--- config.mk ---
export PLATFORM = ihp-sg13g2
export DESIGN_NAME = accumulator_bank
export DESIGN_NICKNAME = d
export VERILOG_FILES = /design/src/rtl/accum_pkg.sv /design/src/rtl/accumulator_bank_lane.sv /design/src/rtl/accumulator_bank.sv
export SDC_FILE = /design/constraint.sdc
export NUM_CORES = 2
export LEC_CHECK = 0
export BUFFER_PORTS_ARGS = -buffer_cell sg13g2_buf_2
export CAP_MARGIN = 20
export CORE_ASPECT_RATIO = 1.5
export CORE_UTILIZATION = 35
export CTS_CLUSTER_DIAMETER = 30
export DETAILED_ROUTE_END_ITERATION = 8
export PLACE_DENSITY_LB_ADDON = 0.05
export SLEW_MARGIN = 10
export SYNTH_ARGS = -nofsm -noshare
export SYNTH_HDL_FRONTEND = slang
export SYNTH_SLANG_ARGS = --single-unit
--- constraint.sdc ---
create_clock -name clk -period 5.24 [get_ports clk]
set_clock_uncertainty 0.1 [all_clocks]
set_input_delay 0.524 -clock clk [delete_from_list [all_inputs] [get_ports clk]]
set_output_delay 0.524 -clock clk [all_outputs]
set_load 0.03 [all_outputs]
--- src/rtl/accum_pkg.sv ---
// Shared types and the saturating adder used by the accumulator bank lanes.
package accum_pkg;

  typedef enum logic {ACC_OVERWRITE, ACC_ACCUMULATE} acc_mode_e;
  typedef enum logic {R_IDLE, R_DRAIN} rd_state_e;

  // Wide enough for any ACC_W up to 63 plus the carry bit.
  localparam int SUM_W = 64;

  typedef struct packed {
    logic [SUM_W-1:0] sum;
    logic             ovf;
  } sat_res_t;

  function automatic sat_res_t sat_add(input logic signed [SUM_W-1:0] a,
                                       input logic signed [SUM_W-1:0] b,
                                       input int                      acc_w,
                                       input logic                    saturate);
    logic signed [SUM_W-1:0] s;
    logic signed [SUM_W-1:0] hi;
    logic signed [SUM_W-1:0] lo;
    sat_res_t                r;
    s     = a + b;
    hi    = (64'sd1 <<< (acc_w - 1)) - 64'sd1;
    lo    = ~hi;
    r.ovf = (s > hi) || (s < lo);
    r.sum = s;
    if (saturate && (s > hi)) r.sum = hi;
    else if (saturate && (s < lo)) r.sum = lo;
    return r;
  endfunction

endpackage

--- src/rtl/accumulator_bank_lane.sv ---
// One column of the write datapath: overwrite or accumulate with clamp/wrap.
module accum_lane
  import accum_pkg::*;
#(
  parameter int IN_W     = 32,
  parameter int ACC_W    = 32,
  parameter int SATURATE = 1
) (
  input  acc_mode_e               mode,
  input  logic signed [IN_W-1:0]  din,
  input  logic signed [ACC_W-1:0] acc,
  output logic signed [ACC_W-1:0] result,
  output logic                    ovf
);

  sat_res_t sum_r;
  logic     unused_hi;

  assign sum_r     = sat_add(SUM_W'(acc), SUM_W'(din), ACC_W, SATURATE != 0);
  assign unused_hi = ^sum_r.sum[SUM_W-1:ACC_W];

  always_comb begin
    result = ACC_W'(din);
    ovf    = 1'b0;
    if (mode == ACC_ACCUMULATE) begin
      result = sum_r.sum[ACC_W-1:0];
      ovf    = sum_r.ovf;
    end
  end

endmodule

--- src/rtl/accumulator_bank.sv ---
// Double-buffered accumulator storage: one bank takes array writes while the
// other drains over valid/ready; drained rows self-clear and banks swap per tile.
module accumulator_bank
  import accum_pkg::*;
#(
  parameter int COLS     = 3,
  parameter int IN_W     = 32,
  parameter int ACC_W    = 32,
  parameter int DEPTH    = 8,
  parameter int SATURATE = 1
) (
  input  logic                       clk,
  input  logic                       rst_n,
  input  logic                       wr_valid,
  output logic                       wr_ready,
  input  logic [$clog2(DEPTH)-1:0]   wr_row,
  input  logic                       wr_mode,
  input  logic                       wr_last,
  input  logic [COLS*IN_W-1:0]       wr_data,
  output logic                       rd_valid,
  input  logic                       rd_ready,
  output logic [$clog2(DEPTH)-1:0]   rd_row,
  output logic                       rd_last,
  output logic [COLS*ACC_W-1:0]      rd_data,
  output logic                       wr_bank,
  output logic                       sat_sticky,
  input  logic                       sat_clear
);

  localparam int                 ROW_W    = $clog2(DEPTH);
  localparam logic [ROW_W-1:0]   LAST_ROW = ROW_W'(DEPTH - 1);

  rd_state_e               state_q, state_d;
  logic                    wr_bank_q, wr_bank_d;
  logic [ROW_W-1:0]        rd_cnt_q, rd_cnt_d;
  logic                    commit_pending_q, commit_pending_d;
  logic                    sat_sticky_q, sat_sticky_d;
  logic signed [ACC_W-1:0] mem_q [2][DEPTH][COLS];
  logic signed [ACC_W-1:0] mem_d [2][DEPTH][COLS];

  logic                    rd_bank;
  logic                    row_ok;
  logic [ROW_W-1:0]        wr_idx;
  logic                    wr_fire;
  logic                    rd_fire;
  logic                    rd_last_fire;
  logic signed [ACC_W-1:0] lane_res [COLS];
  logic [COLS-1:0]         lane_ovf;

  assign rd_bank      = ~wr_bank_q;
  assign row_ok       = {1'b0, wr_row} < (ROW_W + 1)'(DEPTH);
  assign wr_idx       = row_ok ? wr_row : '0;
  assign wr_fire      = wr_valid && !commit_pending_q;
  assign rd_fire      = (state_q == R_DRAIN) && rd_ready;
  assign rd_last_fire = rd_fire && (rd_cnt_q == LAST_ROW);

  for (genvar c = 0; c < COLS; c++) begin : g_lane
    accum_lane #(
      .IN_W    (IN_W),
      .ACC_W   (ACC_W),
      .SATURATE(SATURATE)
    ) u_lane (
      .mode  (acc_mode_e'(wr_mode)),
      .din   (wr_data[c*IN_W +: IN_W]),
      .acc   (mem_q[wr_bank_q][wr_idx][c]),
      .result(lane_res[c]),
      .ovf   (lane_ovf[c])
    );
  end

  // Write and drain-clear always hit opposite banks, so order does not matter.
  always_comb begin
    mem_d = mem_q;
    if (wr_fire && row_ok) begin
      for (int c = 0; c < COLS; c++) mem_d[wr_bank_q][wr_idx][c] = lane_res[c];
    end
    if (rd_fire) begin
      for (int c = 0; c < COLS; c++) mem_d[rd_bank][rd_cnt_q][c] = '0;
    end
  end

  always_comb begin
    state_d          = state_q;
    rd_cnt_d         = rd_cnt_q;
    wr_bank_d        = wr_bank_q;
    commit_pending_d = commit_pending_q;
    if (rd_last_fire) begin
      state_d  = R_IDLE;
      rd_cnt_d = '0;
    end else if (rd_fire) begin
      rd_cnt_d = rd_cnt_q + ROW_W'(1);
    end
    // A commit swaps when the read side is free now or frees up on this edge.
    if ((wr_fire && wr_last && ((state_q == R_IDLE) || rd_last_fire)) ||
        (commit_pending_q && rd_last_fire)) begin
      wr_bank_d        = ~wr_bank_q;
      rd_cnt_d         = '0;
      state_d          = R_DRAIN;
      commit_pending_d = 1'b0;
    end else if (wr_fire && wr_last) begin
      commit_pending_d = 1'b1;
    end
  end

  always_comb begin
    sat_sticky_d = (sat_sticky_q && !sat_clear) || (wr_fire && row_ok && (|lane_ovf));
  end

  always_comb begin
    rd_data = '0;
    if (state_q == R_DRAIN) begin
      for (int c = 0; c < COLS; c++) rd_data[c*ACC_W +: ACC_W] = mem_q[rd_bank][rd_cnt_q][c];
    end
  end

  assign wr_ready   = !commit_pending_q;
  assign rd_valid   = (state_q == R_DRAIN);
  assign rd_row     = rd_cnt_q;
  assign rd_last    = (state_q == R_DRAIN) && (rd_cnt_q == LAST_ROW);
  assign wr_bank    = wr_bank_q;
  assign sat_sticky = sat_sticky_q;

  always_ff @(posedge clk or negedge rst_n) begin
    if (!rst_n) begin
      state_q          <= R_IDLE;
      rd_cnt_q         <= '0;
      wr_bank_q        <= 1'b0;
      commit_pending_q <= 1'b0;
      sat_sticky_q     <= 1'b0;
      for (int b = 0; b < 2; b++)
        for (int r = 0; r < DEPTH; r++)
          for (int c = 0; c < COLS; c++) mem_q[b][r][c] <= '0;
    end else begin
      state_q          <= state_d;
      rd_cnt_q         <= rd_cnt_d;
      wr_bank_q        <= wr_bank_d;
      commit_pending_q <= commit_pending_d;
      sat_sticky_q     <= sat_sticky_d;
      mem_q            <= mem_d;
    end
  end

endmodule
--- ihp-sg13g2_excerpts/config.mk ---
# From ihp-sg13g2/config.mk (excerpt)
# The design's config.mk overrides what is set with ?=.
export DONT_USE_CELLS += \
sg13g2_lgcp_1 \
sg13g2_sighold \
sg13g2_slgcp_1 \
sg13g2_dfrbp_2
export MIN_ROUTING_LAYER    ?= Metal2
export MAX_ROUTING_LAYER    ?= Metal5
--- ihp-sg13g2_excerpts/tech.lef ---
# From ihp-sg13g2/lef/sg13g2_tech.lef (excerpt)
LAYER Metal1
  TYPE ROUTING ;
  DIRECTION HORIZONTAL ;
  PITCH 0.42 ;
  WIDTH 0.16 ;
END Metal1
LAYER Metal2
  TYPE ROUTING ;
  DIRECTION VERTICAL ;
  PITCH 0.48 ;
  WIDTH 0.20 ;
END Metal2
LAYER Metal3
  TYPE ROUTING ;
  DIRECTION HORIZONTAL ;
  PITCH 0.42 ;
  WIDTH 0.20 ;
END Metal3
LAYER Metal4
  TYPE ROUTING ;
  DIRECTION VERTICAL ;
  PITCH 0.48 ;
  WIDTH 0.20 ;
END Metal4
LAYER Metal5
  TYPE ROUTING ;
  DIRECTION HORIZONTAL ;
  PITCH 0.42 ;
  WIDTH 0.20 ;
END Metal5
# From ihp-sg13g2/lef/sg13g2_stdcell.lef (excerpt)
SITE CoreSite
  CLASS CORE ;
  SIZE 0.48 BY 3.78 ;
END CoreSite
--- ihp-sg13g2_excerpts/setRC.tcl ---
# From ihp-sg13g2/setRC.tcl (excerpt)
# kohm/um and pF/um, for estimates until the routed wires are extracted.
set_layer_rc -layer Metal2 -resistance 2.53519E-03 -capacitance 1.69121E-04
set_layer_rc -layer Metal3 -resistance 1.54329E-03 -capacitance 1.82832E-04
set_layer_rc -layer Metal4 -resistance 6.31424E-04 -capacitance 1.66454E-04
set_layer_rc -layer Metal5 -resistance 6.84051E-04 -capacitance 8.57431E-05
set_wire_rc -signal -resistance 2.07259E-03 -capacitance 1.73072E-04
set_wire_rc -clock -resistance 2.48603E-03 -capacitance 1.44812E-04
--- ihp-sg13g2_excerpts/cells.lib ---
/* Excerpt of the cell library that the flow read, with its values unchanged. Cells: for some kinds
   of gate, the type with the most instances after synthesis. It also covers part of the worst setup
   path after synthesis. Delay tables are given for some arcs of that path, cut to the rows and
   columns near its slews and loads. Of an arc's conditions, only those that set its delay on the
   path are kept. Other cells, attributes and tables are omitted. */
/* ihp-sg13g2/lib/sg13g2_stdcell_typ_1p20V_25C.lib */
library (sg13g2_stdcell_typ_1p20V_25C) {
  delay_model : table_lookup;
  capacitive_load_unit (1,pf);
  leakage_power_unit : "1pW";
  time_unit : "1ns";
  voltage_unit : "1V";
  nom_temperature : 25;
  nom_voltage : 1.2;
  operating_conditions (sg13g2_stdcell_typ_1p20V_25C) {
    process : 1;
    temperature : 25;
    voltage : 1.2;
  }
  lu_table_template (TIMING_DELAY_7x7ds1) {
    variable_1 : input_net_transition;
    variable_2 : total_output_net_capacitance;
  }
  cell (sg13g2_a221oi_1) {
    area : 14.5152;
    cell_leakage_power : 157.856;
    pin (Y) {
      direction : "output";
      function : "!((A1*A2)+(B1*B2)+C1)";
      timing () {
        related_pin : "A1";
        timing_sense : negative_unate;
        timing_type : combinational;
        when : "(A2 * B1 * !B2 * !C1)";
        cell_rise (TIMING_DELAY_7x7ds1) {
          index_1 ("0.0186, 0.0966, 0.174");
          index_2 ("0.001, 0.0234");
          values ( \
            "0.10679, 0.30735", \
            "0.135137, 0.3378", \
            "0.154811, 0.360753" \
          );
        }
      }
    }
    pin (A1) {
      direction : "input";
      capacitance : 0.00296655;
      rise_capacitance : 0.00294125;
      fall_capacitance : 0.00299185;
    }
    pin (A2) {
      direction : "input";
      capacitance : 0.00300247;
      rise_capacitance : 0.00305076;
      fall_capacitance : 0.00295419;
    }
    pin (B1) {
      direction : "input";
      capacitance : 0.00292453;
      rise_capacitance : 0.00291621;
      fall_capacitance : 0.00293285;
    }
    pin (B2) {
      direction : "input";
      capacitance : 0.00302059;
      rise_capacitance : 0.00308525;
      fall_capacitance : 0.00295594;
    }
    pin (C1) {
      direction : "input";
      capacitance : 0.0028559;
      rise_capacitance : 0.00293337;
      fall_capacitance : 0.00277843;
    }
  }
  cell (sg13g2_buf_1) {
    area : 7.2576;
    cell_leakage_power : 110.317;
    pin (X) {
      direction : "output";
      function : "A";
    }
    pin (A) {
      direction : "input";
      capacitance : 0.00226339;
      rise_capacitance : 0.00229273;
      fall_capacitance : 0.00223405;
    }
  }
  cell (sg13g2_buf_8) {
    area : 23.5872;
    pin (X) {
      direction : "output";
      function : "A";
      timing () {
        related_pin : "A";
        timing_sense : positive_unate;
        timing_type : combinational;
        cell_rise (TIMING_DELAY_7x7ds1) {
          index_1 ("0.0186, 0.0966");
          index_2 ("0.001, 0.1872, 0.312");
          values ( \
            "0.0558704, 0.128711, 0.172578", \
            "0.0936785, 0.167695, 0.211413" \
          );
        }
      }
    }
    pin (A) {
      direction : "input";
      capacitance : 0.00856578;
      rise_capacitance : 0.00870885;
      fall_capacitance : 0.00842272;
    }
  }
  cell (sg13g2_dfrbpq_1) {
    area : 48.9888;
    cell_leakage_power : 510.516;
    pin (Q) {
      direction : "output";
      function : "IQ";
    }
    pin (CLK) {
      direction : "input";
      capacitance : 0.00276968;
      rise_capacitance : 0.00296935;
      fall_capacitance : 0.00253673;
    }
    pin (D) {
      direction : "input";
      capacitance : 0.00141962;
      rise_capacitance : 0.00140953;
      fall_capacitance : 0.00142972;
    }
    pin (RESET_B) {
      direction : "input";
      capacitance : 0.00508666;
      rise_capacitance : 0.00509659;
      fall_capacitance : 0.00507838;
    }
    ff (IQ,IQN) {
      clear : "RESET_B'";
      clocked_on : "CLK";
      next_state : "D";
    }
  }
  cell (sg13g2_inv_2) {
    area : 7.2576;
    pin (Y) {
      direction : "output";
      function : "!(A)";
      timing () {
        related_pin : "A";
        timing_sense : negative_unate;
        timing_type : combinational;
        cell_rise (TIMING_DELAY_7x7ds1) {
          index_1 ("0.0186, 0.0966");
          index_2 ("0.001, 0.0468");
          values ( \
            "0.0178818, 0.0843021", \
            "0.0336635, 0.126716" \
          );
        }
      }
    }
    pin (A) {
      direction : "input";
      capacitance : 0.00567488;
      rise_capacitance : 0.0057764;
      fall_capacitance : 0.00557335;
    }
  }
  cell (sg13g2_mux4_1) {
    area : 38.1024;
    pin (X) {
      direction : "output";
      function : "(A0*(!S0*!S1))+(A1*(S0*!S1))+(A2*(!S0*S1))+(A3*(S0*S1))";
      timing () {
        related_pin : "S0";
        timing_sense : negative_unate;
        timing_type : combinational;
        when : "(A2 * !A3 * S1)";
        cell_fall (TIMING_DELAY_7x7ds1) {
          index_1 ("0.0186, 0.0966");
          index_2 ("0.001, 0.0234");
          values ( \
            "0.194835, 0.275779", \
            "0.234428, 0.315231" \
          );
        }
      }
    }
    pin (A0) {
      direction : "input";
      capacitance : 0.0027824;
      rise_capacitance : 0.00282588;
      fall_capacitance : 0.00273892;
    }
    pin (A1) {
      direction : "input";
      capacitance : 0.00275974;
      rise_capacitance : 0.00280055;
      fall_capacitance : 0.00271894;
    }
    pin (A2) {
      direction : "input";
      capacitance : 0.00278105;
      rise_capacitance : 0.0028228;
      fall_capacitance : 0.0027393;
    }
    pin (A3) {
      direction : "input";
      capacitance : 0.00284281;
      rise_capacitance : 0.00288339;
      fall_capacitance : 0.00280222;
    }
    pin (S0) {
      direction : "input";
      capacitance : 0.00824878;
      rise_capacitance : 0.00983066;
      fall_capacitance : 0.0066669;
    }
    pin (S1) {
      direction : "input";
      capacitance : 0.00501805;
      rise_capacitance : 0.0050733;
      fall_capacitance : 0.0049628;
    }
  }
  cell (sg13g2_nor2_1) {
    area : 7.2576;
    cell_leakage_power : 82.9235;
    pin (Y) {
      direction : "output";
      function : "!(A+B)";
    }
    pin (A) {
      direction : "input";
      capacitance : 0.00304068;
      rise_capacitance : 0.00301218;
      fall_capacitance : 0.00306918;
    }
    pin (B) {
      direction : "input";
      capacitance : 0.00291906;
      rise_capacitance : 0.00299277;
      fall_capacitance : 0.00284534;
    }
  }
  cell (sg13g2_nor2_2) {
    area : 10.8864;
    pin (Y) {
      direction : "output";
      function : "!(A+B)";
      timing () {
        related_pin : "B";
        timing_sense : negative_unate;
        timing_type : combinational;
        cell_rise (TIMING_DELAY_7x7ds1) {
          index_1 ("0.0186, 0.0966, 0.174");
          index_2 ("0.001, 0.0234");
          values ( \
            "0.0310609, 0.0993172", \
            "0.0515849, 0.133242", \
            "0.062146, 0.161613" \
          );
        }
      }
    }
    pin (A) {
      direction : "input";
      capacitance : 0.00580332;
      rise_capacitance : 0.0057576;
      fall_capacitance : 0.00584904;
    }
    pin (B) {
      direction : "input";
      capacitance : 0.00560432;
      rise_capacitance : 0.00575112;
      fall_capacitance : 0.00545751;
    }
  }
}
# Cells and area after synthesis, for the excerpt's cell types
[synth_cell_usage]
columns = ["lib_cell", "n", "area_um2"]
rows = [
  ["dfrbpq_1", 1543, 75589.7],
  ["nor2_1", 1316, 9551.0],
  ["a221oi_1", 1251, 18158.5],
  ["buf_1", 1014, 7359.2],
  ["buf_8", 214, 5047.7],
  ["mux4_1", 28, 1066.9],
  ["nor2_2", 11, 119.8],
  ["inv_2", 2, 14.5],
  ["types not in the excerpt (33)", 5658, 62044.5],
  ["total", 11037, 178951.7],
]

# Worst setup path after synthesis, arc by arc
# Ideal clock, no wire load.
[synth_launch]
path_type = "input port to flip-flop"
port_arrival_ns = 0.5240
[synth_path_arcs]
columns = ["lib_cell", "arc", "edges", "input_slew_ns", "fanout", "load_pF", "cell_delay_ns"]
rows = [
  ["buf_8", "A -> X", "fall -> fall", 0.0000, 3, 0.0212, 0.0613],
  ["buf_16", "A -> X", "fall -> fall", 0.0229, 10, 0.0470, 0.0734],
  ["buf_16", "A -> X", "fall -> fall", 0.0249, 10, 0.0618, 0.0769],
  ["inv_2", "A -> Y", "fall -> rise", 0.0276, 3, 0.0166, 0.0434],
  ["mux4_1", "S0 -> X", "rise -> fall", 0.0422, 1, 0.0023, 0.2115],
  ["or3_1", "C -> X", "fall -> fall", 0.0364, 1, 0.0030, 0.1257],
  ["a221oi_1", "B2 -> Y", "fall -> rise", 0.0343, 1, 0.0027, 0.1280],
  ["buf_2", "A -> X", "rise -> rise", 0.1038, 5, 0.0181, 0.1224],
  ["a221oi_1", "B1 -> Y", "rise -> fall", 0.0510, 1, 0.0036, 0.0701],
  ["buf_4", "A -> X", "fall -> fall", 0.0754, 3, 0.0079, 0.0946],
  ["or4_1", "D -> X", "fall -> fall", 0.0234, 1, 0.0030, 0.1502],
  ["a22oi_1", "A2 -> Y", "fall -> rise", 0.0423, 1, 0.0027, 0.0803],
  ["[... 6 more ...]", "n/a", "n/a", "n/a", "n/a", "n/a", "n/a"],
  ["nor4_2", "B -> Y", "fall -> rise", 0.0567, 3, 0.0116, 0.1826],
  ["nor3_2", "A -> Y", "rise -> fall", 0.1616, 1, 0.0084, 0.0857],
  ["buf_8", "A -> X", "fall -> fall", 0.0552, 10, 0.0319, 0.0915],
  ["a221oi_1", "B2 -> Y", "fall -> rise", 0.0286, 1, 0.0027, 0.1259],
  ["buf_2", "A -> X", "rise -> rise", 0.1036, 3, 0.0094, 0.1088],
  ["o21ai_1", "A2 -> Y", "rise -> fall", 0.0348, 2, 0.0059, 0.0653],
  ["a221oi_1", "A1 -> Y", "fall -> rise", 0.0593, 1, 0.0051, 0.1584],
  ["mux2_2", "S -> X", "rise -> fall", 0.1336, 1, 0.0055, 0.2112],
  ["nor2_2", "B -> Y", "fall -> rise", 0.0405, 1, 0.0087, 0.0616],
  ["buf_8", "A -> X", "rise -> rise", 0.0572, 7, 0.0351, 0.0880],
  ["buf_16", "A -> X", "rise -> rise", 0.0325, 10, 0.0294, 0.0683],
  ["a221oi_1", "A1 -> Y", "rise -> fall", 0.0220, 1, 0.0014, 0.0548],
]
[synth_capture]
t_arrival_ns = 3.6629
t_required_ns = 5.0046
setup_slack_ns = 1.3418

==> metrics.md <==
| Metric | Value |
|---|---|
| Seq/Total Area, Yosys | `42.24%` |
| DIE AREA | `563700 um2` |
| Post-CTS Setup Repair Bufs | `0` |
| Synthesized flop and latch total | `1543` |
| DR vias | `103719` |
| TritonRoute pass-1 iters | `5` |
| Clk slew on worst S/H paths | `0.02 ns` |
| Clock sink count | `1543` |
| Initial antenna violation count | `21` |
| Max-fanout violation count | `9` |
| DR WL Metal3 | `314.0 mm` |
| Core Box Area | `509200 um2` |
| Post-synth top cells | `dfrbpq_1 (1543), nor2_1 (1316), a221oi_1 (1251), buf_1 (1014), a22oi_1 (932)` |
| RSZ-0062 raised after global routing | `false` |
| Max VDD drop | `0.01015 V` |
| Final WL | `729.2 mm` |
| Syn nets | `11143` |
| Synth top area share | `42.24%` |
| Die Width | `618.9 um` |
| Routed vias/inst | `7.893` |
| Fmax | `207.6 MHz` |
| Share of layout cells above drive strength 1 | `13.56%` |
| Worst flop-to-flop path endpoint | `mem_q[1162]` |
| Hold_sp | `mem_q[984]` |
| Yosys top cell by area | `dfrbpq_1` |
| Worst hold margin | `0.1970 ns` |
| Starting Density | `35.15%` |
| Total gr overflow | `0` |
| Num tapcells | `0` |
| Setup violators final | `0` |
| CTS Buf Count | `597` |
| Hold path endpoint | `mem_q[984]` |
| Metal4 wire length | `58.41 mm` |
| Worst setup path class | `input pin to flop` |
| Failing checks | `max-fanout violations` |
| Top post-synthesis cells by area | `dfrbpq_1 (42%), a221oi_1 (10%), mux2_1 (7.9%)` |
| Crit start category | `input pin` |
| Critical Path Sink Type | `flop` |
| Prevailing post-synth register cell | `dfrbpq_1` |
| Dpl ws | `-0.2035 ns` |
| Routability cong. | `0.5125` |
| TNS Setup | `0 ns` |
| Top-count cell post-synth | `dfrbpq_1` |
| Clk Latency, worst-skew pair | `0.51 ns` |
| Fin crit period | `4.816 ns` |
| Global-route wire length before repair | `983.3 mm` |
| Final period utilization | `91.91%` |
| Setup WS post-layout | `0.4239 ns` |
| Synthesized cell area | `179000 um2` |
| Tot GR Track Use | `16.06%` |
| Die Y | `910.8 um` |
| IO Pins | `210` |
| Final Hold Vio Count | `0` |
| Max Cap Violations | `0` |
| Detailed placement HPWL | `570.0 mm` |
| PortBufs | `209` |
| Final net count | `12911` |
| Mapped Cells | `11037` |
| Crit path DAT | `5.10 ns` |
| Routed Metal2 length | `355.9 mm` |
| DRC violation total after the first TritonRoute iteration | `10034` |
| Register-to-Register Setup Slack | `0.52 ns` |
| Layout area overhead | `22.38%` |
| Drt drc | `0` |
| Rows | `231` |
| Mapped Avg Cell Area | `16.22 um2` |
| Largest net degree at the start of global routing | `17` |
| Status | `finished, violations left` |
| Reg2Reg Depth | `26` |
| Drt wl/cell | `55.49 um` |
| Antenna viol nets, final | `0` |
| Root Driver | `buf_16` |
| CP required | `5.52 ns` |
| Rel. slew slack | `33.10%` |
| Hold Crit Class | `flop to flop` |
| CTS H-tree lvls | `7` |
| Hold Path Cell Cnt | `2` |
| Vias in the first global route | `99075` |
| Yosys warns | `1` |
| Pwr Density | `318.1 nW/um2` |
| Crit path max fanout | `8` |
| Worst-margin pin slew | `1.678 ns` |
| CTS tree | `built` |
| Yosys cell types | `41` |
| P_leak | `19.74 uW` |
| Worst r2r src | `wr_bank` |
| Final Max Tran Viols | `0` |
| Worst-case clock buffer depth | `4` |
## what timing repair did
action	in CTS	in global routing
resized for setup	0	2
endpoints found under the setup margin	0	30
endpoints found under the hold margin	3	0
hold buffers	4	0
## power breakdown
part           total [uW]  switching (uW)  internal [uW]
Combinational       21500           13200           8310
Sequential          22800            2010          20800
Clock               25400            6550          18800
## worst max-delay path, stage by stage
cell      delay [ns]
buf_2           0.16
buf_8           0.15
buf_2           0.19
buf_2           0.22
buf_2           0.22
buf_2           0.20
mux2_1          0.19
a22oi_1         0.11
a21oi_1         0.10
a221oi_1        0.29
a21o_1          0.28
o21ai_1         0.07
or4_1           0.22
and3_1          0.10
a221oi_1        0.16
a21oi_2         0.09
nor4_2          0.19
buf_1           0.12
nor4_1          0.05
nor3_1          0.17
buf_8           0.13
buf_1           0.10
a21oi_1         0.07
o21ai_1         0.49
buf_8           0.22
buf_1           0.10
o21ai_1         0.07
and2_1          0.09
## logic make-up after synthesis
family	synth area share, %
xor+xnor	0.7543
compound gates	22.45
buf+inv	10.58
simple gates	15.42
flops	42.24
mux	8.557
## flip-flops by register name, indices dropped and copies added, names as in the netlist
register          count
commit_pending_q      1
mem_q              1536
rd_row                3
rd_valid              1
sat_sticky            1
wr_bank               1
## stage by stage
| stage | instance area [um2] | util, % | instances | total power (uW) |
|---|---|---|---|---|
| 2_1_floorplan | 179000 | - | 11037 | 35380 |
| 4_1_cts | 219000 | 43.01 | 13134 | 69380 |
| 3_3_place_gp | 186800 | 36.68 | 12201 | 44010 |
| 6_report | 219000 | 43.01 | 13140 | 69670 |
| 5_1_grt | 219000 | 43.01 | 13136 | 72170 |
| 3_5_place_dp | 186800 | 36.69 | 12202 | 44130 |
## layer usage
| layer | vias to the layer above | global-route usage (%) | share of wire, % |
|---|---|---|---|
| Metal1 | 46051 | - | - |
| Metal4 | 101 | 1.847 | 8.0 |
| Metal5 | - | 0 | 0.11 |
| Metal3 | 5352 | 24.90 | 43 |
| Metal2 | 52215 | 38.71 | 49 |
## cell usage in the layout, fill, tap and decap left out, types with 28 or more instances in the layout
cell / instances
inv_2: 96
buf_4: 183
a221oi_1: 1251
o21ai_1: 653
a21oi_1: 494
nand2b_1: 103
nand4_1: 49
nor3_1: 138
buf_1: 1875
nor2b_1: 138
nand3_1: 376
inv_1: 255
and2_1: 240
xnor2_1: 57
a22oi_1: 932
xor2_1: 36
buf_2: 535
buf_16: 652
nand3b_1: 28
a21o_1: 97
nand2_1: 778
mux4_1: 28
mux2_1: 783
or2_1: 74
buf_8: 255
dfrbpq_1: 1542
and3_1: 29
nor2_1: 1316
## worst max path at each step
| stage | start | end | slack [ns] | depth (start not counted) |
|---|---|---|---|---|
| after floorplan | wr_row[1] | mem_q[1085] | 1.34 | 30 |
| after global placement | wr_row[1] | mem_q[1162] | -0.30 | 28 |
| after detailed placement | wr_row[1] | mem_q[1162] | -0.20 | 28 |
| after CTS | wr_bank | mem_q[1162] | 0.13 | 26 |
| after global routing | wr_bank | mem_q[970] | 0.07 | 26 |
| final | wr_row[1] | mem_q[1162] | 0.42 | 28 |
## cell type report
| class | instances | area, um2 |
|---|---|---|
| clock buffer | 700 | 30660 |
| multi-input combinational | 7727 | 84470 |
| timing repair buffer | 2804 | 26110 |
| inverter | 132 | 722.1 |
| sequential | 1543 | 75590 |
| antenna | 6 | 32.66 |
| clock inverter | 228 | 1461 |
| fill | 30869 | 290200 |
Power figures use the tool's default switching activity.
